File: config.mk
export PLATFORM = ihp-sg13g2
export DESIGN_NAME = cpu_control
export DESIGN_NICKNAME = d
export VERILOG_FILES = /design/src/rtl/cpu_control.sv
export SDC_FILE = /design/constraint.sdc
export NUM_CORES = 1
export LEC_CHECK = 0
export ABC_AREA = 1
export BUFFER_PORTS_ARGS = -buffer_cell sg13g2_buf_2
export CAP_MARGIN = 20
export CELL_PAD_IN_SITES_DETAIL_PLACEMENT = 0
export CELL_PAD_IN_SITES_GLOBAL_PLACEMENT = 1
export CORE_AREA = 25 25 88 91
export CTS_BUF_LIST = sg13g2_buf_2
export DETAILED_ROUTE_END_ITERATION = 8
export DIE_AREA = 0 0 113 116
export HOLD_SLACK_MARGIN = 0.06
export PLACE_DENSITY_LB_ADDON = 0.12
export SLEW_MARGIN = 25
export SYNTH_ARGS = -nofsm -noshare
export SYNTH_HDL_FRONTEND = slang
export SYNTH_SLANG_ARGS = --single-unit
File: constraint.sdc
create_clock -name clk -period 2.6 [get_ports clk]
set_input_delay 0 -clock clk [delete_from_list [all_inputs] [get_ports clk]]
set_output_delay 0 -clock clk [all_outputs]
set_load 0.02 [all_outputs]
File: src/rtl/cpu_control.sv
// -----------------------------------------------------------------------------
// cpu_control
// Sequencing/decode FSM for the 16-bit stack CPU datapath. Steps through
// INIT -> FETCH -> EX1 [-> EX2 [-> EX3]] -> FETCH ... and drives every
// datapath control input. All outputs are decoded from the current state plus
// the opcode already latched in the instruction register.
//
// Ports:
//   clk          in   system clock, rising edge
//   rst_n        in   asynchronous active-low reset
//   opcode       in   cmd[15:10] from the instruction register
//   cmd_w        out  load instruction register from in_data
//   R1_w, R2_w   out  load R1 / R2 from in_data
//   SR_w, PC_w   out  load stack register / program counter
//   SR_inc       out  SR step direction (1 = +1, 0 = -1)
//   PC_inc       out  PC step direction (1 = +1, 0 = -1)
//   SR_incc      out  SR source: 0 ALU_res, 1 SR+-1, 2 0xFFFF, 3 zero
//   PC_incc      out  PC source: 0 ALU_res, 1 PC+-1, 2 0x0020, 3 zero
//   ALU_func     out  ALU function (111 = PASS_R1)
//   addr_sel     out  address source: 0 SR, 1 SR+-1, 2 PC+-1, 3 R1
//   data_sel     out  write data source: 0 SR, 1 PC, 2 ALU_res, 3 cmd[9:0]
//   write_memory out  memory write strobe
//   error        out  sticky illegal-opcode flag
// -----------------------------------------------------------------------------
module cpu_control #(
    parameter int OPW  = 6,
    parameter int ALUW = 3
) (
    input  logic            clk,
    input  logic            rst_n,
    input  logic [OPW-1:0]  opcode,
    output logic            cmd_w,
    output logic            R1_w,
    output logic            R2_w,
    output logic            SR_w,
    output logic            PC_w,
    output logic            SR_inc,
    output logic            PC_inc,
    output logic [1:0]      SR_incc,
    output logic [1:0]      PC_incc,
    output logic [ALUW-1:0] ALU_func,
    output logic [1:0]      addr_sel,
    output logic [1:0]      data_sel,
    output logic            write_memory,
    output logic            error
);

    typedef enum logic [2:0] {
        S_INIT,
        S_FETCH,
        S_EX1,
        S_EX2,
        S_EX3,
        S_HALT,
        S_ERR
    } state_t;

    localparam logic [OPW-1:0]  OP_NOP    = OPW'(8'h00);
    localparam logic [OPW-1:0]  OP_PUSH   = OPW'(8'h01);
    localparam logic [OPW-1:0]  OP_POP    = OPW'(8'h02);
    localparam logic [OPW-1:0]  OP_ALU_LO = OPW'(8'h08);
    localparam logic [OPW-1:0]  OP_ALU_HI = OPW'(8'h0E);
    localparam logic [OPW-1:0]  OP_JMP    = OPW'(8'h10);
    localparam logic [OPW-1:0]  OP_LOAD   = OPW'(8'h11);
    localparam logic [OPW-1:0]  OP_HALT   = OPW'(8'h3F);
    localparam logic [ALUW-1:0] ALU_PASS  = '1;

    state_t state, next_state;
    logic   error_q;
    logic   is_alu;

    assign is_alu = (opcode >= OP_ALU_LO) && (opcode <= OP_ALU_HI);
    assign error  = error_q;

    always_ff @(posedge clk or negedge rst_n) begin
        if (!rst_n) begin
            state   <= S_INIT;
            error_q <= 1'b0;
        end else begin
            state <= next_state;
            if (next_state == S_ERR)
                error_q <= 1'b1;
        end
    end

    // Outputs are forced low while rst_n is asserted so that an instruction
    // interrupted by reset can never leave a memory write strobe or register
    // load active before the next clock edge (INIT itself drives SR_w/PC_w).
    always_comb begin
        next_state   = state;
        cmd_w        = 1'b0;
        R1_w         = 1'b0;
        R2_w         = 1'b0;
        SR_w         = 1'b0;
        PC_w         = 1'b0;
        SR_inc       = 1'b0;
        PC_inc       = 1'b0;
        SR_incc      = 2'd0;
        PC_incc      = 2'd0;
        ALU_func     = '0;
        addr_sel     = 2'd0;
        data_sel     = 2'd0;
        write_memory = 1'b0;

        if (rst_n) begin
            case (state)
                S_INIT: begin
                    SR_w       = 1'b1;
                    SR_incc    = 2'd2;
                    PC_w       = 1'b1;
                    PC_incc    = 2'd2;
                    next_state = S_FETCH;
                end

                // Fetch from PC+1 while PC itself advances to PC+1.
                S_FETCH: begin
                    addr_sel   = 2'd2;
                    PC_inc     = 1'b1;
                    PC_incc    = 2'd1;
                    PC_w       = 1'b1;
                    cmd_w      = 1'b1;
                    next_state = S_EX1;
                end

                S_EX1: begin
                    if (opcode == OP_NOP) begin
                        next_state = S_FETCH;
                    end else if (opcode == OP_PUSH) begin
                        addr_sel     = 2'd0;
                        SR_incc      = 2'd1;
                        SR_w         = 1'b1;
                        write_memory = 1'b1;
                        data_sel     = 2'd3;
                        next_state   = S_FETCH;
                    end else if (opcode == OP_POP) begin
                        // Discard top of stack: only SR moves.
                        SR_inc     = 1'b1;
                        SR_incc    = 2'd1;
                        SR_w       = 1'b1;
                        next_state = S_FETCH;
                    end else if (is_alu) begin
                        // Top of stack is the right-hand operand.
                        addr_sel   = 2'd1;
                        SR_inc     = 1'b1;
                        SR_incc    = 2'd1;
                        SR_w       = 1'b1;
                        R2_w       = 1'b1;
                        next_state = S_EX2;
                    end else if (opcode == OP_JMP || opcode == OP_LOAD) begin
                        addr_sel   = 2'd1;
                        SR_inc     = 1'b1;
                        SR_incc    = 2'd1;
                        SR_w       = 1'b1;
                        R1_w       = 1'b1;
                        next_state = S_EX2;
                    end else if (opcode == OP_HALT) begin
                        next_state = S_HALT;
                    end else begin
                        next_state = S_ERR;
                    end
                end

                S_EX2: begin
                    if (opcode == OP_JMP) begin
                        // PC <= popped target; the next fetch then reads target+1.
                        ALU_func   = ALU_PASS;
                        PC_incc    = 2'd0;
                        PC_w       = 1'b1;
                        next_state = S_FETCH;
                    end else if (opcode == OP_LOAD) begin
                        // R1 holds the address and is overwritten by mem[R1].
                        addr_sel   = 2'd3;
                        R1_w       = 1'b1;
                        next_state = S_EX3;
                    end else begin
                        addr_sel   = 2'd1;
                        SR_inc     = 1'b1;
                        SR_incc    = 2'd1;
                        SR_w       = 1'b1;
                        R1_w       = 1'b1;
                        next_state = S_EX3;
                    end
                end

                S_EX3: begin
                    addr_sel     = 2'd0;
                    SR_incc      = 2'd1;
                    SR_w         = 1'b1;
                    write_memory = 1'b1;
                    data_sel     = 2'd2;
                    ALU_func     = is_alu ? opcode[ALUW-1:0] : ALU_PASS;
                    next_state   = S_FETCH;
                end

                S_HALT:  next_state = S_HALT;
                S_ERR:   next_state = S_ERR;
                default: next_state = S_INIT;
            endcase
        end
    end

endmodule
* Word-level counts from Yosys, hierarchy flattened
Index checks and enable logic that the tools add are counted.
Storage, ports and cells: register bits after elaboration 4, output and inout port bits 20, logic and storage cells 92, bits of input ports 8
Cells by class: equality and inequality tests 12, muxes and demuxes 70, $lt $le $gt $ge 2, reductions and logical operators 6
Operators by type and width (count):
- two-way mux 1 bit | 40
- two-way mux 3 bit | 10
- two-way mux 2 bit | 9
- one-hot mux 3 bit (6 select lines) | 1
- equality test 3 bit, second input constant | 4
- equality test 6 x 5 -> 1 bit, second input constant | 2
- one-hot mux 1 bit (2 select lines) | 4
- one-hot mux 2 bit (2 select lines) | 2
- one-hot mux 2 bit (4 select lines) | 1
- equality test 3 x 2 -> 1 bit, second input constant | 2
- equality test 6 x 1 -> 1 bit, second input constant | 1
- equality test 6 x 2 -> 1 bit, second input constant | 1
- equality test 6 bit, second input constant | 1
- greater-or-equal comparator 6 x 4 -> 1 bit, second input constant | 1
- less-or-equal comparator 6 x 4 -> 1 bit, second input constant | 1
- zero test 6 bit | 1
- one-hot mux 2 bit (3 select lines) | 1
- one-hot mux 3 bit (2 select lines) | 1
- OR reduction 2 bit | 2
- equality test 3 x 1 -> 1 bit, second input constant | 1
- zero test 3 bit | 1
- one-hot mux 1 bit (3 select lines) | 1
- logical AND 1 bit | 1
- logical OR 1 bit | 1

* Depth between registers and ports, before layout
Gate-level depths: netlist (run 1).
depth in word-level cells 10, gate-level depth with buffers 12, gate-level depth less buffers 12

* Worst setup path after synthesis (run 1)
OpenSTA, ideal clock, no wires.
path type reg-to-output, from reg state[1], to out SR_incc[0], path buffers 0, cell stages (with the launch flop) 7, data required time 2600 ps, path slack 1529 ps, arrival time 1071 ps, path through dfrbpq_1 -> inv_4 -> nor3_2 -> inv_1 -> nor3_1 -> nand2b_1 -> nand2b_1
Between the ends: cells in the longest elaborated chain, start to end 3, elaborated cells between the ends (all ways) 6, those cells by class 3 x eq/ne; 2 x mux; 1 x reduce/logical
Ends and longest elaborated chain:
- from (decl) | line 68 | state_t state, next_state;
- from (signal assigned) | line 80 | state <= next_state;
- equality test 3 bit (tied with other cells) | line 106 | case (state)
- one-hot mux 2 bit (4 select lines) * | line 106
- two-way mux 2 bit * | line 105 | if (rst_n) begin
- to (decl) | line 39 | output logic [1:0] SR_incc,
Mark *: on every way between the ends. The rest lies on a longest branch, timed or not.

* Final worst setup path (run 1)
Ends and elaborated chain as after synthesis.

==> metrics.txt, run 1 <==
Area Growth Syn to Fin 23.9%; Metal2 Wirelength between 1500 and 2000 um; post-route ant nets 0; max_slew headroom slightly above 90%; maximum vdd drop 1.92 mV; IO Count 28; final worst slack approximately 1.5 ns; Die Y 116 um; Die X around 110 um; total core area 4010 um2; #FFs+latches synth 4; Final nets 155; finished layout cell area 1340 um2; Synth Net Count between 100 and 150; multi-input logic area just over 700 um2; RePlAce Congestion a little under 0.5; RSZ-0062 raised after global routing no; Max Cap Viol 0; WS Path Type reg -> out; Critical path buffers and inverters 3; setup_tns 0 ns; routed wl Metal3 roughly 970 um; number of fill cells 315; Synth cell types 17; max-fanout violation count 0; vias approximately 700; commonest non-fill, non-tap cells in the layout nand2_1 (34), buf_2 (30), inv_1 (20), nor2_1 (18), nand3_1 (10); CTS root buf buf_2; CTS Sinks 4; Worst Hold Slack 0.280 ns; Clock Path Buffers 2; placed cells ~140; Metal4 WL about 9 um; clock skew around 0.00028 ns; Mapped Area approximately 1100 um2; LEAKAGE roughly 170 nW; Clock Latency Late Sink roughly 0.14 ns; die footprint around 13000 um2; number of global-route vias before repair 735; post-synthesis sequential area ratio between 10% and 20%; CTS tree done; Slew Viols, Final 0; DR WL/cell 19.0 um; largest net degree at the start of global routing 9; initial antenna violation count 0; CP cell instances inv_4 > nor3_2 > inv_1 > nor3_1 > nand2b_1 > nand2b_1 > buf_2; slowest library cell on the worst path dfrbpq_1; drt pass-1 iters 4; final setup fails 0; power density cells ~300 nW/um2; H-Tree Depth 1; Tcrit/Tclk final approximately 44%; Post-Syn Area per Cell a little over 9 um2; TAP cells 0; largest fanout on the critical path 5; most common cell after layout, fill and taps aside nand2_1; first-pass GRT wire length roughly 4300 um; crit path DAT about 1.1 ns; status finished clean; Peak Freq 878 MHz; reg2reg setup slack between 1.5 and 2 ns; non-filler cells, final 145; most frequent CP cell nand2b_1; IO buf count 27; Worst-Margin Slew 0.181 ns; Initial Util between 20% and 30%; worst min path class in -> out; CTS buffer count 3; drt drc 0; Antenna diodes 0; Crit path largest cell delay about 0.24 ns; final hold vios 0; post-place setup slack roughly 1.5 ns; row cnt 17; min cycle time layout roughly 1.1 ns; vias per cell 4.82; Post-Route WL ~2800 um; DPL Wire Length ~2500 um; Worst-path clk slew 0.03 ns; Data required, critical path 2.60 ns; family with the most delay on the worst path simple AND/OR/NAND/NOR gates; Yosys warnings 1; fraction of layout cells with a size suffix above 1 28.3%; DR iter-0 viols 27; postcts setup bufs 0; gr ovfl total 0; CP Capture Type output pin; Critical Path Source Type flop; Synth Instances around 120; post-synth top area share 22.9%; Synth area leader nand2_1; Area contributors post-synth nand2_1 (23%), dfrbpq_1 (18%), nor2_1 (12%); Reg area slightly below 200 um2; placed cell areas 1290 um2; GRT Total Usage about 3.0%
## area by class of cell
| cell class | instances | area share [%] |
|---|---|---|
| Sequential cell | 4 | 14.7 |
| Inverter | 23 | 10.0 |
| Multi-Input combinational cell | 86 | 53.2 |
| Timing Repair Buffer | 29 | 20.1 |
| Clock buffer | 3 | 2.04 |
## timing repair
item	CTS	global route
endpoints found under the hold margin	0	1
hold buffers	0	1
resized for setup	0	0
endpoints found under the setup margin	0	0
## Yosys cell counts
cell type / number
inv_4: 1
nor2_2: 4
nor2_1: 18
nand2b_1: 4
nor3_2: 2
nand3_1: 10
a21oi_1: 3
inv_1: 20
nand2_2: 2
nor2b_1: 1
buf_1: 4
nor3_1: 4
dfrbpq_1: 4
buf_2: 1
nand2_1: 34
inv_2: 2
o21ai_1: 4
## through the flow
stage | power, mW | util (%)
floorplan | 0.292 | -
global placement | 0.372 | 32.3
detailed placement | 0.370 | 32.3
CTS | 0.409 | 32.9
global route | 0.440 | 33.3
finish | 0.404 | 33.3
## worst register-to-register path: cells and delay by family, from the launching register on
family / cells / stage delay, ns
AND/OR/NAND/NOR: 8 / 0.54
flip-flops: 1 / 0.24
buffers and inverters: 2 / 0.16
## logic make-up (layout without fill, tap and decap cells)
family                 after synthesis  count (layout)  share of synthesized area, %
and+or+nand+nor                     79              79                          60.0
buffers and inverters               28              55                          16.0
AOI/OAI and AO/OA                    7               7                          5.88
DFF                                  4               4                          18.2
## flip-flops by register name, summed over array words and instances, names as in the netlist
| name | count |
|---|---|
| state | 3 |
| error | 1 |
## layer usage
layer | share of wire [%] | track usage (%) | up-vias
Metal5 | 0 | 0 | -
Metal4 | 0.33 | 0 | 0
Metal3 | 35 | 4.09 | 2
Metal1 | - | - | 411
Metal2 | 64 | 8.44 | 286
## worst paths after layout
check | startpoint | cells past startpoint | endpoint
min in group asynchronous | rst_n | 2 | error
hold / removal | opcode[2] | 4 | ALU_func[2]
setup / recovery | state[1] | 7 | SR_incc[0]
max in group asynchronous | rst_n | 3 | state[0]
hold reg to reg | error | 2 | error
setup reg to reg | state[1] | 10 | error
## power breakdown
group | internal [mW] | switching, mW
clock network | 0.0225 | 0.0166
registers | 0.112 | 0.0229
logic | 0.0837 | 0.146
total | 0.219 | 0.185
No activity file was read; power rests on OpenSTA's default activity.
==> inputs of run 2 (changes only) <==
- clock period: 2.6 -> 1.12 ns (I/O delays scaled with it)
==> metrics.txt, run 2 (synthesis results as in run 1) <==
Critical Path Source Type flop; setup_tns 0 ns (unchanged); Worst-Margin Slew 0.162 ns (-0.0194 ns); Slew Viols, Final 0 (unchanged); GRT Total Usage 3.20% (+0.18 points); Final nets 156 (+0.65%); vias per cell 4.93 (+2.3%); IO Count 28 (unchanged); power density cells 706 nW/um2 (+130%); commonest non-fill, non-tap cells in the layout nand2_1 (34), buf_2 (31), inv_1 (19), nor2_1 (18), nand3_1 (10); crit path DAT 1.01 ns (-0.13 ns); Metal2 Wirelength 1960 um (+10%); final setup fails 0 (unchanged); max_slew headroom 93.5% (+0.78 points); IO buf count 27 (unchanged); FF-to-FF Start state[0]; RePlAce Congestion 0.488 (-0.67%); largest net degree at the start of global routing 8 (-1); max-fanout violation count 0 (unchanged); Peak Freq a little under 1000 MHz; Die X 113 um (unchanged); Largest register FFs 3 (unchanged); status finished clean; CTS root buf buf_2; reg2reg setup slack 0.14 ns (-1.40 ns); drt pass-1 iters 4 (unchanged); vias 720 (+3.0%); RSZ-0062 raised after global routing no; Clock Path Buffers 2 (unchanged); R2R cell count 10 (unchanged); H-Tree Depth 1 (unchanged); Worst-path clk slew 0.03 ns (about the same); first-pass GRT wire length 4620 um (+8.1%); maximum vdd drop 4.83 mV (+150%); most common cell after layout, fill and taps aside nand2_1; TAP cells 0 (unchanged); WS Path Type reg -> out; post-route ant nets 0 (unchanged); die footprint 13100 um2 (unchanged); Post-Route WL 2960 um (+7.2%); drt drc 0 (unchanged); DR WL/cell 20.3 um (+6.4%); clock skew 0.000277 ns (-0.00000357 ns); Metal4 WL 11 um (+22%); min cycle time layout 1.01 ns; Max Cap Viol 0 (unchanged); largest fanout on the critical path 4 (-1); LEAKAGE 165 nW (-0.37%); CTS buffer count 3 (unchanged); gr ovfl total 0 (unchanged); number of global-route vias before repair 743 (+1.1%); Data required, critical path 1.12 ns (-1.48 ns); Antenna diodes 0 (unchanged); Die Y 116 um (unchanged); DPL Wire Length 2580 um (+4.7%); total core area 4010 um2 (unchanged); final hold vios 0 (unchanged); worst min path class in -> async; Clock Latency Late Sink 0.14 ns (about the same); fin util 33.8% (+0.41 points); routed wl Metal3 991 um (+1.7%); RR Endpoint error; CTS Sinks 4 (unchanged); row cnt 17 (unchanged); Area Growth Syn to Fin 25.4%; Most flops, register state; Tcrit/Tclk final 90.4%; Initial Util 26.9% (unchanged); Worst Hold Slack 0.0926 ns (-0.188 ns); initial antenna violation count 0 (unchanged); CTS tree done; CP Capture Type output pin; fraction of layout cells with a size suffix above 1 31.5% (+3.2 points); DR iter-0 viols 46 (+70%); CTS Hold Buffers Added 0 (unchanged)
[run 2: layout make-up]
class	count	area, um2
clock buffers	3	27.2
multi-input cells	86	724
flip-flops and latches	4	198
fillers	309	2660
repair buffers	30	269
inverters	23	136
[run 2: timing repair]
item	4_1_cts	5_1_grt
setup endpoints to repair	0	9
setup buffers	0	1
resized for setup	0	4
[run 2: per-layer routing]
metal / track usage [%] / share of wire, % / vias to the layer above
Metal5: 0 / 0 / -
Metal1: - / - / 410
Metal4: 0 / 0.37 / 0
Metal2: 9.21 / 66 / 304
Metal3: 4.12 / 33 / 6
[run 2: worst max path at each step]
stage,from,end
CTS,state[0],SR_incc[0]
detailed placement,state[0],error
global route,state[0],addr_sel[1]
global placement,state[0],error
finish,state[1],SR_incc[0]
floorplan,state[1],SR_incc[0]
[run 2: power by group]
group          total (mW)  internal [mW]  switching (mW)
combinational       0.560          0.201           0.358
clock              0.0873         0.0522          0.0350
sequential          0.309          0.264          0.0447
[run 2: through the flow]
step / instances / cell area [um2] / setup slack, ns / power (mW)
floorplan: 118 / 1080 / 0.0489 / 0.679
global placement: 142 / 1300 / 0.0837 / 0.873
detailed placement: 142 / 1300 / 0.0926 / 0.869
CTS: 145 / 1330 / 0.00827 / 0.958
global route: 146 / 1350 / 0.00398 / 1.04
finish: 146 / 1350 / 0.108 / 0.956
[run 2: worst max-delay path, cell delays in order (launching register included)]
cell and delay, ns:
dfrbpq_1 0.19, buf_1 0.10, nor2_1 0.13, nand3_1 0.12, buf_1 0.10, nand2b_1 0.06
nand2b_1 0.07, buf_2 0.10
